===== config.mk =====
export PLATFORM = ihp-sg13g2
export DESIGN_NAME = sprite_line_reader
export DESIGN_NICKNAME = d
export VERILOG_FILES = /design/src/rtl/sprite_pkg.sv /design/src/rtl/sprite_pixel_mux.sv /design/src/rtl/sprite_line_reader.sv
export SDC_FILE = /design/constraint.sdc
export NUM_CORES = 1
export LEC_CHECK = 0
export ABC_AREA = 1
export ABC_CLOCK_PERIOD_IN_PS = 1200
export BUFFER_PORTS_ARGS = -buffer_cell sg13g2_buf_2
export CAP_MARGIN = 20
export CORE_UTILIZATION = 51
export DETAILED_ROUTE_END_ITERATION = 12
export PLACE_DENSITY = 0.79
export SETUP_SLACK_MARGIN = 0.2
export SLEW_MARGIN = 15
export SYNTH_ARGS = -nofsm -noshare
export SYNTH_HDL_FRONTEND = slang
export SYNTH_SLANG_ARGS = --single-unit

===== constraint.sdc =====
create_clock -name clk -period 1.2 [get_ports clk]
set_input_delay 0.18 -clock clk [delete_from_list [all_inputs] [get_ports clk]]
set_output_delay 0.18 -clock clk [all_outputs]
set_load 0.02 [all_outputs]

===== src/rtl/sprite_pkg.sv =====
// sprite_pkg: shared sizes, types and read-engine states for the sprite VRAM path
package sprite_pkg;
  localparam int SPRITE_ADDR_W  = 12;
  localparam int SPRITE_LINE_W  = 256;
  localparam int SPRITE_PIXEL_W = 8;
  localparam int SPRITE_NPIX    = SPRITE_LINE_W / SPRITE_PIXEL_W;
  typedef logic [SPRITE_PIXEL_W-1:0] sprite_pixel_t;
  typedef logic [SPRITE_LINE_W-1:0]  sprite_line_t;
  typedef enum logic [1:0] {IDLE, FETCH, STREAM} sprite_rd_state_e;
endpackage


===== src/rtl/sprite_pixel_mux.sv =====
// sprite_pixel_mux: picks pixel k of a line, MSB-first normally, LSB-first when flipped
module sprite_pixel_mux import sprite_pkg::*; #(
  parameter int LINE_W  = SPRITE_LINE_W,
  parameter int PIXEL_W = SPRITE_PIXEL_W,
  localparam int CW     = $clog2(LINE_W / PIXEL_W)
) (
  input  logic [LINE_W-1:0]  line_i,
  input  logic [CW-1:0]      cnt_i,
  input  logic               hflip_i,
  output logic [PIXEL_W-1:0] pixel_o
);
  logic [CW-1:0] idx;
  // unflipped slot k sits at byte position NPIX-1-k, which is ~k
  assign idx     = hflip_i ? cnt_i : ~cnt_i;
  assign pixel_o = line_i[int'(idx) * PIXEL_W +: PIXEL_W];
endmodule


===== src/rtl/sprite_line_reader.sv =====
// sprite_line_reader: fetches one VRAM sprite line and streams it as valid/ready pixels
module sprite_line_reader import sprite_pkg::*; #(
  parameter int ADDR_W  = SPRITE_ADDR_W,
  parameter int LINE_W  = SPRITE_LINE_W,
  parameter int PIXEL_W = SPRITE_PIXEL_W,
  parameter int NPIX    = LINE_W / PIXEL_W
) (
  input  logic               clk,
  input  logic               rst_n,
  input  logic               req_valid,
  output logic               req_ready,
  input  logic [ADDR_W-1:0]  req_addr,
  input  logic               req_hflip,
  input  logic               flush,
  output logic [ADDR_W-1:0]  read_addr,
  input  logic [LINE_W-1:0]  read_data,
  output logic               pix_valid,
  input  logic               pix_ready,
  output logic [PIXEL_W-1:0] pix_data,
  output logic               pix_last
);
  localparam int CW = $clog2(NPIX);
  localparam logic [CW-1:0] LAST = CW'(NPIX - 1);
  sprite_rd_state_e   state_q;
  logic [ADDR_W-1:0]  addr_q;
  logic               hflip_q;
  logic [LINE_W-1:0]  line_q;
  logic [CW-1:0]      cnt_q, cnt_d;
  logic [PIXEL_W-1:0] pixel;
  assign cnt_d = cnt_q + 1'b1;
  always_ff @(posedge clk or negedge rst_n) begin
    if (!rst_n) begin
      state_q <= IDLE;
      addr_q  <= '0;
      hflip_q <= 1'b0;
      line_q  <= '0;
      cnt_q   <= '0;
    end else if (flush) begin
      state_q <= IDLE;
      cnt_q   <= '0;
    end else begin
      case (state_q)
        IDLE: if (req_valid) begin
          addr_q  <= req_addr;
          hflip_q <= req_hflip;
          state_q <= FETCH;
        end
        FETCH: begin
          line_q  <= read_data;
          cnt_q   <= '0;
          state_q <= STREAM;
        end
        STREAM: if (pix_ready) begin
          cnt_q   <= cnt_d;
          state_q <= (cnt_q == LAST) ? IDLE : STREAM;
        end
        default: state_q <= IDLE;
      endcase
    end
  end
  sprite_pixel_mux #(.LINE_W(LINE_W), .PIXEL_W(PIXEL_W)) u_mux (
    .line_i (line_q),
    .cnt_i  (cnt_q),
    .hflip_i(hflip_q),
    .pixel_o(pixel)
  );
  assign req_ready = state_q == IDLE;
  assign pix_valid = state_q == STREAM;
  assign read_addr = addr_q;
  assign pix_data  = pix_valid ? pixel : '0;
  assign pix_last  = pix_valid && (cnt_q == LAST);
endmodule

# After elaboration in Yosys (flattened, before gate mapping)
# Cells that the tools add are included.
# op_classes
n_addsub	1
eq_ne	5
shift	1
n_mux	10
n_bitwise	2
n_reduce_logical	7
# ops
op	n
variable part select 256 x 9 -> 8 bit	1
two-way mux 5 bit	3
case mux 5 bit (2 select lines)	1
two-way mux 2 bit	4
two-way mux 8 bit	1
inequality test 3 x 2 -> 1 bit (second input constant)	2
case mux 2 bit (3 select lines)	1
AND reduction 2 bit	3
adder 5 x 1 -> 5 bit (second input constant)	1
== test 5 bit (second input constant)	1
NOT 5 bit	1
AND reduction 3 bit	1
nonzero test 3 bit	1
== test 2 x 1 -> 1 bit (second input constant)	1
== test 2 bit (second input constant)	1
logical NOT 2 bit	1
logical AND 1 bit	1
NOT 1 bit	1
# totals
reg_bits	276
in_bits	274
out_inout_bits	23
elab_cells	31

# Logic depth before layout (Yosys ltp)
# Gate-level depths: netlist of run 1.
# logic_depth
depth_word	5
depth_mapped	15
mapped_depth_nobuf	11

# By module
# Synthesis of run 1 repeated with hierarchy kept, for this count alone.
# hier_totals
hier_cells	1285
hier_area_um2	26475.7
# modules_own_cells
mod	instances	cells_per_inst	area_per_inst_um2
sprite_line_reader	1	633	20141.7
sprite_pixel_mux	1	652	6334.1

# Worst setup path before layout of run 1
# OpenSTA, ideal clock, no wires.
# synth_path
path_kind	register to output
startpoint	register hflip_q
endpoint	output pix_data[5]
arrival_time_ps	1087
required_ps	1020
path_slack_ps	-67
stages_incl_launch_ff	15
path_cell_list	dfrbpq_1 > buf_8 > inv_8 > nand2_2 > buf_8 > nand2_2 > buf_16 > buf_16 > buf_16 > nand2b_2 > nand3_1 > nand3_1 > nand3_1 > nand3_1 > nor2b_2
# synth_between
elab_chain_cells	3
# synth_lines
element	line	rtl
start, declared	sprite_line_reader.sv:26	logic hflip_q;
start signal, assigned	sprite_line_reader.sv:45	hflip_q <= req_hflip;
two-way mux 5 bit	sprite_pixel_mux.sv:14	assign idx = hflip_i ? cnt_i : ~cnt_i;
variable part select 256 x 9 -> 8 bit	sprite_pixel_mux.sv:15	assign pixel_o = line_i[int'(idx) * PIXEL_W +: PIXEL_W];
two-way mux 8 bit	sprite_line_reader.sv:70	assign pix_data = pix_valid ? pixel : '0;
end, declared	sprite_line_reader.sv:19	output logic [PIXEL_W-1:0] pix_data,
# Every way passes these cells.

# Worst setup path in the final report of run 1
# layout_path
startpoint	register hflip_q
endpoint	output pix_data[2]
# Same word-level chain as after synthesis.

==> results.md, run 1 <==
- The most critical setup path has its startpoint at hflip_q$_DFFE_PN0P_.
- The buffer depth of the longest clock path is 3.
- The area growth from synthesis to layout is 40.2%.
- After detailed routing, the total wire length is roughly 67000 um.
- The count of pins over their slew limit is 0.
- After layout, the worst setup slack is -707 ps.
- The detailed-route via count is 12000.
- The Metal4 capacity usage during global routing is less than 1%.
- The count of unique library cells instantiated by Yosys is 26.
- The critical path in this run is classified as flip-flop to output pin.
- The clock reaches the later pin of the worst-skew pair after 310 ps.
- The first-pass GRT wire length is about 90000 um.
- The flip-flop and latch count after synthesis is 276.
- The checks that failed: negative setup slack.
- Setup repair after global routing could not meet its margin everywhere.
- The initial utilization of the core area, before any placement, comes to 51.9%.
- Headroom to the max-slew limit came out at 90.4%.
- The pin count of the biggest net entering global routing is 9.
- The detailed-route vias per instance is 6.48.
- The number of hold-slack violations in the final timing report came to 0.
- The Metal3 layer usage reported by global route is 18.4%.
- The max-fanout violation count is 0.
- By area the synthesized netlist is led by dfrbpq_1 (53%), mux2_1 (16%), nand3_1 (9.7%), nand2b_1 (5.2%), nand3b_1 (3.2%).
- Along the worst path, the maximum fanout reaches 7.
- The flow ran to the end, but the final reports show violations.
- The width of the die is 258 um.
- In the routed design, unresolved DRC markers number 0.
- The largest total area in the synthesized netlist belongs to dfrbpq_1.
- The total half-perimeter wirelength after legalization and detailed placement is 47900 um.
- The final estimated routing congestion in global placement is 0.568.
- The CTS tree is built.
- The worst clock skew is 6.25 ps.
- IR analysis of the VDD net gives a maximum drop of roughly 35000 uV.
- After detailed routing, the average wire length per cell comes to between 30 and 40 um.
- The most heavily used metal layer in global routing is Metal2.
- The number of top-level pins is 297.
- The H-tree was split into 3 levels.
- Max-cap violations in this run came to 0.
- Across every metal layer, demand over resource in global routing totals 12.1%.
- Synthesis produced a netlist whose cell count is 1293.
- The worst hold path begins at req_hflip.
- The number of tap cells inserted is 0.
- The violation count after the first detailed-routing iteration is between 800 and 900.
- The upper clock frequency limit is about 520 MHz.
- The final count of negative-setup-slack endpoints is 9.
- The power density relative to cell area is ~1200 nW/um2.
- The slew of the pin with the lowest slew margin is 241 ps.
- The number of buffer cells added on primary ports is 296.
- Measured along the y axis, the die boundary spans 258 um.
- The first TritonRoute pass finished after 5 iterations.
- Clock-pin slew was measured on the worst setup and hold paths at ~30 ps.
- The type of the worst min-delay path is input pin to flip-flop.
- The post-route fraction of the period consumed by the critical path is 159%.
- The count of antenna-violating nets left after detailed routing is 0.
- The fraction of layout instances using a drive strength above 1 is 37.0%.
- The required time of the worst setup path is around 1000 ps.
- The synthesized design devotes to its leading area cell type 53.3% of total area.
- The worst setup timing slack at the placement stage is -482 ps.
- The sequential area share after synthesis is 53.3%.
- Counting I/O delays and the setup requirement, the final critical path takes roughly 1900 ps.
- For this run, the number of Yosys warnings is 1.
- STA classifies the critical path startpoint as a flip-flop.
- The worst hold slack is 50.4 ps.
- The initial antenna violation count is 0.
- The number of global-route vias before repair is approximately 12000.
- The total leakage power is 1230 nW.
- The critical register-to-register path startpoint is state_q[0]$_DFFE_PN0P_.
- The worst path arrival time is 1730 ps.
- 0 antenna diodes ended up in the layout.
- Clock tree synthesis inserted a total of 44 buffers.
- The region available for standard cell placement spans 48800 um2.
- The clock drives 276 sinks.
- After global routing the overflow that remains totals 0.
- In the synthesized netlist the dominant register cell turns out to be dfrbpq_1.
- After synthesis, the most frequently instantiated cells are dfrbpq_1 (276), nand3_1 (272), mux2_1 (228).
- In this run the cell area of the synthesized design comes to 25400 um2.
- The net count of the mapped netlist is 1567.
- Clock tree synthesis selected as its root buffer the cell buf_8.
- For this run, the post-layout net count is 2116.
- A synthesized cell averages a little under 20 um2.
- For this run, global-route usage on Metal2 was measured as approximately 31%.
- STA classifies the critical path endpoint as an output pin.
- The floorplan has between 50 and 60 rows.
- In the post-synthesis netlist, the cell with the most instances is dfrbpq_1.
- The area of the die is 66600 um2.
## cell type report
type                            instances  area (um2)
Clock buffer                           49        2030
Timing Repair Buffer                  602        9120
Sequential cell                       276       13500
Clock inverter                          1        10.9
Inverter                               56         365
Multi-Input combinational cell        862       10500
Fill cell                            1899       13300
## worst paths after layout
| check | end | cells after the start | slack, ps |
|---|---|---|---|
| min in group asynchronous | line_q[67]$_DFFE_PN0P_ | 2 | 220 |
| setup / recovery | pix_data[2] | 12 | -710 |
| hold / removal | hflip_q$_DFFE_PN0P_ | 3 | 50 |
| setup reg to reg | line_q[136]$_DFFE_PN0P_ | 8 | 70 |
| hold reg to reg | line_q[152]$_DFFE_PN0P_ | 2 | 300 |
| max in group asynchronous | line_q[45]$_DFFE_PN0P_ | 3 | 550 |
## cells in the final DEF, fill, tap and decap left out
cell | netlist | final
buf_16 | 4 | 113
nand3_1 | 272 | 272
dfrbpq_2 | 0 | 5
a221oi_1 | 1 | 1
nand3b_1 | 64 | 64
or3_1 | 2 | 2
nand2b_1 | 144 | 144
buf_4 | 6 | 19
nand2b_2 | 8 | 8
buf_8 | 25 | 84
buf_1 | 21 | 99
mux2_1 | 228 | 228
nor2_2 | 0 | 43
nand2_1 | 22 | 12
a21oi_2 | 0 | 35
nor2b_2 | 8 | 9
xnor2_1 | 1 | 1
inv_2 | 3 | 4
o21ai_1 | 4 | 4
nor3_2 | 0 | 2
nand2_2 | 10 | 20
xor2_1 | 1 | 1
a21oi_1 | 46 | 11
nor2_1 | 48 | 5
inv_8 | 2 | 1
inv_1 | 51 | 48
inv_4 | 0 | 3
inv_16 | 0 | 1
buf_2 | 43 | 336
dfrbpq_1 | 276 | 271
## cell families after synthesis
| group | count (synthesis) | synth area share [%] |
|---|---|---|
| AOI/OAI and AO/OA | 51 | 1.85 |
| buffers and inverters | 155 | 6.85 |
| and+or+nand+nor | 581 | 21.6 |
| xor gates and xnor gates | 2 | 0.114 |
| muxes | 228 | 16.3 |
| DFF | 276 | 53.3 |
## what timing repair did
item | in CTS | in global routing
endpoints found under the setup margin | 271 | 278
hold buffers | 0 | 0
pin swaps | 34 | 24
setup buffers | 37 | 19
resized for setup | 258 | 139
## per-stage QoR
stage | power, mW | setup TNS [ps] | std cells | util [%] | cell area (um2)
after floorplan | 28.4 | -476 | 1293 | - | 25400
final | 42.9 | -5410 | 1846 | 72.8 | 35600
after global routing | 44.4 | -6520 | 1846 | 72.8 | 35600
after global placement | 32.2 | -5030 | 1739 | 60.2 | 29400
after detailed placement | 32.5 | -7390 | 1740 | 60.2 | 29400
after CTS | 41.8 | -5460 | 1827 | 70.1 | 34200
## per-layer routing
layer,wire length (um),vias up
Metal3,27500,447
Metal1,-,5798
Metal5,13,-
Metal4,3170,2
Metal2,35900,5719
## registers in the layout (all words and copies together), names as in the netlist
name	cells
read_addr	12
line_q	256
hflip_q	1
state_q	2
cnt_q	5
## power by group
group          internal [mW]  switching, mW
clock                   5.38           2.82
combinational           8.10           6.41
sequential              18.4           1.77
total                   31.9           11.0
## critical path: stages (launching register included)
cell and delay (ps):
dfrbpq_2 240, inv_8 40, nand2_2 40, nand2_2 100, inv_2 140, buf_1 180, nand2b_1 90, nand3_1 70
nand3_1 100, nand3_1 70, nand3_1 130, nor2b_2 140, buf_8 90
No activity file was read; power rests on OpenSTA's default activity.
==> run 2, diff against run 1 <==
SKIP_CTS_REPAIR_TIMING = 1   (was not set)
SLEW_MARGIN = 20   (was 15)
==> results.md, run 2 (synthesized netlist as in run 1, its figures left out) <==
- The setup TNS is -5510 ps (-92.7 ps).
- The launch point of the critical path is hflip_q$_DFFE_PN0P_.
- The cell at the root of the clock tree is buf_8.
- The hold path endpoint is line_q[231]$_DFFE_PN0P_.
- The footprint of the flip-flops and latches is 13500 um2 (about the same).
- The overall track demand over capacity in global routing is 11.3% (-0.84 points).
- The required time of the worst setup path is 1020 ps (about the same).
- The upper clock frequency limit came to 522 MHz (-0.48%).
- The number of remaining DRC errors is 0 (unchanged).
- The startpoint of the lowest-slack hold path is read_data[231].
- The worst clock skew came to 5.58 ps (-0.674 ps).
- The count of antenna-violating nets left after detailed routing was 0 (unchanged).
- The clock-pin slew reported for the worst setup and hold paths after clock tree synthesis came to 30 ps (about the same).
- The peak fanout along the critical path is 8 (+1).
- The wire length per cell is 35.6 um (-1.3%).
- The worst-case vdd ir drop is 22700 uV (-35%).
- The wire length reported by the detailed router was 65000 um (-2.3%).
- The sum of internal, switching and leakage power is 42.5 mW (-0.80%).
- The post-route fraction of the period consumed by the critical path was 160% (+0.76 points).
- The flow ran to the end, but the final reports show violations.
- The max-cap check violation count is 0 (unchanged).
- The clock latency of the later-clocked register in the worst-skew pair is 300 ps (about the same).
- The number of hold-slack violations in the final timing report is 0 (unchanged).
- The initial antenna violation count is 0 (unchanged).
- The pin count of the biggest net entering global routing came to 9 (unchanged).
- The buffer depth of the longest clock path is 3 (unchanged).
- The detailed-routed wire length on Metal3 was 27000 um (-1.8%).
- The fraction of layout instances using a drive strength above 1 is 34.8% (-2.2 points).
- Compared with the post-synthesis result, the final layout area differs by 38.1%.
- The checks that failed: negative setup slack.
- Leaving out fill and tap cells, the most frequent cell in the layout is buf_2.
- The library cells used most frequently in the layout, excluding fill and tap cells, are buf_2 (333), nand3_1 (272), dfrbpq_1 (272).
- The largest register by flop count is line_q.
- The number of nets in the finished design is 2096 (-0.95%).
- The number of top-level pins was 297 (unchanged).
- The area of the die is 66600 um2 (unchanged).
- The destination of the worst register-to-register timing path is line_q[18]$_DFFE_PN0P_.
- The flip-flop count of the largest register, all copies and words added is 256 (unchanged).
- The violation count after the first detailed-routing iteration is 841 (-3.4%).
- The first-pass GRT wire length is 86000 um (-6.7%).
- The clock period minus worst slack came to 1920 ps (+9.16 ps).
- The number of global-route vias before repair is 11600 (-3.8%).
- The final count of negative-setup-slack endpoints is 9 (unchanged).
- The count of pins over their slew limit is 0 (unchanged).
- The depth of the worst hold-timing path is 3 (unchanged).
- The path depth of the worst reg2reg path is 9 (+1).
- The startpoint kind of the worst setup timing path is a flip-flop.
- The first-pass iteration count of the detailed router is 5 (unchanged).
- The critical path endpoint category is an output pin.
- The total half-perimeter wirelength after legalization and detailed placement is 47900 um (unchanged).
- The worst setup slack for register-to-register paths is 20 ps (-50 ps).
- The detailed-routing wirelength on Metal2 is 35300 um (-1.6%).
- The site row count is 58 (unchanged).
- The CTS tree is built.
- The setup slack of the critical path after layout is -716 ps (-9.16 ps).
- The total congestion overflow is 0 (unchanged).
- The area of the core is 48800 um2 (unchanged).
- The max-fanout violation count is 0 (unchanged).
- The normalized max-slew margin is 90.7% (+0.30 points).
- The TritonCTS buffer count was 44 (unchanged).
- The width of the die is 258 um (unchanged).
- The number of sinks handled by clock tree synthesis is 276 (unchanged).
- The height of the die is 258 um (unchanged).
- The worst path arrival time was 1740 ps (about the same).
- The effective utilization at floorplan was 51.9% (unchanged).
- The number of tap cells inserted came to 0 (unchanged).
- The total leakage power is 1250 nW (+2.0%).
- The detailed-route vias per instance is 6.39 (-1.4%).
- The detailed-route via count is 11700 (-2.5%).
- The slew of the pin with the lowest slew margin is 234 ps (-7.59 ps).
- The type of the worst setup path is flip-flop to output pin.
- The final-layout fill cell count is 1934 (+1.8%).
- The power density relative to cell area is 1210 nW/um2 (+0.73%).
- In this run the critical register-to-register path is launched from state_q[0]$_DFFE_PN0P_.
- The Metal4 wire length is 2690 um (-15%).
- The number of buffer cells added on primary ports is 296 (unchanged).
- The area taken by multi-input logic gates is 10400 um2 (-1.0%).
- The type of the worst min-delay path is input pin to flip-flop.
- Setup repair after global routing could not meet its margin everywhere.
- The number of antenna cells inserted is 0 (unchanged).
- The final estimated routing congestion in global placement is 0.568 (unchanged).
- The worst hold slack is 47.0 ps (-3.31 ps).
- The number of levels the H-tree was split into came to 3 (unchanged).
## run 2: cell count changes in the layout (fill, tap and decap cells not counted), moves of 4 or more
cell	previous run	this run
a21oi_2	35	21
buf_4	19	15
a21oi_1	11	25
nor2_1	5	13
buf_1	99	103
buf_8	84	66
nor2_2	43	35
## run 2: worst max path at each step
| stage | endpoint | slack [ps] | depth (start not counted) |
|---|---|---|---|
| detailed placement | pix_data[2] | -480 | 14 |
| finish | pix_data[1] | -720 | 13 |
| global route | pix_data[4] | -850 | 13 |
| floorplan | pix_data[5] | -60 | 14 |
| global placement | pix_data[4] | -430 | 10 |
| CTS | pix_data[2] | -860 | 14 |
## run 2: where the power goes
group | switching, mW | internal [mW]
sequential | 1.74 | 18.4
clock | 2.79 | 5.38
combinational | 6.27 | 7.96
## run 2: through the flow
| stage | setup slack, ps | util [%] | instance area, um2 | std cells |
|---|---|---|---|---|
| after detailed placement | -482 | 60.2 | 29400 | 1740 |
| after global routing | -851 | 71.7 | 35000 | 1826 |
| after global placement | -433 | 60.2 | 29400 | 1739 |
| after floorplan | -61.0 | - | 25400 | 1293 |
| final | -716 | 71.7 | 35000 | 1826 |
| after CTS | -862 | 64.4 | 31400 | 1790 |
## run 2: critical path, stage by stage, from the launching register on
cell	delay [ps]
dfrbpq_2	250
inv_8	40
nand2_2	50
nand2_2	90
buf_16	120
buf_8	90
buf_1	70
nand2b_1	50
nand3_1	90
nand3_1	80
nand3_1	150
nand3_1	120
nor2b_2	140
buf_8	90
## run 2: metal layers
metal	part of all wire [%]	vias to the layer above	GRT usage, %
Metal5	0	-	0
Metal4	4.1	0	0.104
Metal3	42	352	17.9
Metal2	54	5552	28.0
Metal1	-	5765	-
## run 2: layout make-up
class | instances | share of cell area (%)
clock buffer | 49 | 5.79
multi-input combinational | 862 | 29.7
inverter | 56 | 1.05
sequential | 276 | 38.6
clock inverter | 1 | 0.0311
timing repair buffer | 582 | 24.8
==> run 3, diff against run 2 <==
CTS_BUF_LIST = sg13g2_buf_8   (was not set)
==> results.md, run 3 (synthesized netlist as in run 1, its figures left out) <==
- The flow ran to the end, but the final reports show violations.
- The checks that failed: negative setup slack.
- The count of pins over their slew limit is 0 (unchanged).
- The initial antenna violation count was 0 (unchanged).
- The number of antenna cells inserted came to 0 (unchanged).
- The clock-pin slew reported for the worst setup and hold paths after clock tree synthesis came to 40 ps (about the same).
- The number of nets in the finished design is 2101 (+0.24%).
- The Metal4 wire length came to 2750 um (+2.2%).
- The worst path arrival time is 1700 ps (-40 ps).
- The worst setup slack for register-to-register paths is 70 ps (+50 ps).
- The type of the worst setup path is flip-flop to output pin.
- Setup repair after global routing could not meet its margin everywhere.
- The final count of negative-setup-slack endpoints is 9 (unchanged).
- The worst clock skew is 8.28 ps (+2.70 ps).
- The number of buffer cells added on primary ports is 296 (unchanged).
- The peak fanout along the critical path is 8 (unchanged).
- The area of the die is 66600 um2 (unchanged).
- The slew of the pin with the lowest slew margin is 258 ps (+23.9 ps).
- The upper clock frequency limit is 532 MHz (+1.8%).
- The detailed-route vias per instance came to 6.39 (about the same).
- The number of top-level pins is 297 (unchanged).
- The number of hold-slack violations in the final timing report is 0 (unchanged).
- The overall track demand over capacity in global routing is 11.3% (+0.055 points).
- The post-route fraction of the period consumed by the critical path was 157% (-2.9 points).
- Leaving out fill and tap cells, the most frequent cells in the layout are buf_2 (332), nand3_1 (272), dfrbpq_1 (272).
- The CTS tree is built.
- The setup TNS is -5310 ps (+193 ps).
- The power density relative to cell area is 1170 nW/um2 (-4.0%).
- The final design instance area without fill is 34000 um2 (-2.9%).
- The site row count is 58 (unchanged).
- The worst-case vdd ir drop is 33300 uV (+47%).
- The area growth from synthesis to layout is 34.1%.
- The path depth of the worst reg2reg path is 8 (-1).
- The violation count after the first detailed-routing iteration is 669 (-20%).
- The first-pass GRT wire length is 86400 um (+0.50%).
- The library cell used most frequently in the layout, excluding fill and tap cells, is buf_2.
- The worst setup timing slack at the placement stage is -482 ps (unchanged).
- The number of tap cells inserted is 0 (unchanged).
- The setup slack of the critical path after layout was -681 ps (+34.8 ps).
- The depth of the worst hold-timing path came to 3 (unchanged).
- The utilization after layout came to 69.7% (-2.1 points).
- The largest register by flop count is line_q.
- The total leakage power is 1270 nW (+1.9%).
- The effective utilization at floorplan is 51.9% (unchanged).
- The detailed-route via count is 11700 (+0.25%).
- The cell at the root of the clock tree is buf_8.
- The path class of the tightest hold or removal check is input pin to flip-flop.
- The required time of the worst setup path is 1020 ps (about the same).
- The wire length per cell is 35.0 um (-1.6%).
- The wire length reported by the detailed router is 64100 um (-1.3%).
- The number of sinks handled by clock tree synthesis is 276 (unchanged).
- The detailed-routed wire length on Metal3 is 27100 um (+0.44%).
- The startpoint kind of the worst setup timing path is a flip-flop.
- The total congestion overflow is 0 (unchanged).
- The clock period minus worst slack was 1880 ps (-34.8 ps).
- The count of antenna-violating nets left after detailed routing came to 0 (unchanged).
- The TritonCTS buffer count came to 44 (unchanged).
- The width of the die is 258 um (unchanged).
- The critical path endpoint category is an output pin.
- The sum of internal, switching and leakage power is 39.6 mW (-6.8%).
- The buffer depth of the longest clock path is 3 (unchanged).
- The max-fanout violation count is 0 (unchanged).
- The fraction of layout instances using a drive strength above 1 is 34.9% (+0.12 points).
- The area of the core is 48800 um2 (unchanged).
- The pin count of the biggest net entering global routing is 9 (unchanged).
- The total half-perimeter wirelength after legalization and detailed placement came to 47900 um (unchanged).
- The height of the die is 258 um (unchanged).
- The first-pass iteration count of the detailed router is 5 (unchanged).
- The post-placement cell area came to 29400 um2 (unchanged).
- The number of levels the H-tree was split into came to 3 (unchanged).
- The detailed-routing wirelength on Metal2 is 34200 um (-3.0%).
- The normalized max-slew margin was 89.7% (-0.95 points).
- The clock latency of the later-clocked register in the worst-skew pair is 280 ps (-20 ps).
- The final estimated routing congestion in global placement was 0.568 (unchanged).
- The number of global-route vias before repair is 11700 (+0.58%).
- The max-cap check violation count is 0 (unchanged).
- The number of remaining DRC errors was 0 (unchanged).
- The flip-flop count of the largest register, all copies and words added came to 256 (unchanged).
-- run 3: changes by cell type in the layout (fill, tap and decap cells not counted), moves of 3 or more --
cell	before	now
a21oi_1	25	22
buf_4	15	18
buf_16	114	64
a21oi_2	21	24
buf_8	66	117
-- run 3: final cells by class --
class                   count  area [um2]
clock buffers              49        1160
clock inverters             1        10.9
fillers                  2043       14800
inverters                  56         363
multi-input cells         862       10400
flip-flops and latches    276       13500
repair buffers            587        8540
-- run 3: worst max-delay path, stage by stage, from the launching register on --
cell and delay (ps):
dfrbpq_2 250, inv_8 40, nand2_2 50, nand2_2 90, buf_16 120, buf_8 90, buf_1 70, nand2b_1 50
nand3_1 90, nand3_1 80, nand3_1 150, nand3_1 100, nor2b_2 130, buf_8 90
-- run 3: path summary, 6_finish.rpt --
check,from,endpoint
max,hflip_q$_DFFE_PN0P_,pix_data[1]
min in group asynchronous,rst_n,line_q[67]$_DFFE_PN0P_
max in group asynchronous,rst_n,line_q[243]$_DFFE_PN0P_
max reg2reg,state_q[0]$_DFFE_PN0P_,line_q[94]$_DFFE_PN0P_
min reg2reg,line_q[226]$_DFFE_PN0P_,line_q[226]$_DFFE_PN0P_
min,read_data[231],line_q[231]$_DFFE_PN0P_
-- run 3: per-stage QoR --
| step | hold slack, ps | std cells |
|---|---|---|
| 2_1_floorplan | 270 | 1293 |
| 3_3_place_gp | 281 | 1739 |
| 3_5_place_dp | 288 | 1740 |
| 4_1_cts | 50.6 | 1790 |
| 5_1_grt | 24.1 | 1831 |
| 6_report | 62.2 | 1831 |
-- run 3: power breakdown --
group	total, mW	internal, mW	switching (mW)
Sequential	20.1	18.4	1.70
Clock	5.41	3.02	2.39
Combinational	14.2	7.91	6.25
-- run 3: metal layers --
metal | part of all wire, % | GRT usage (%)
Metal3 | 42 | 18.0
Metal2 | 53 | 28.1
Metal5 | 0.036 | 0
Metal4 | 4.3 | 0.207
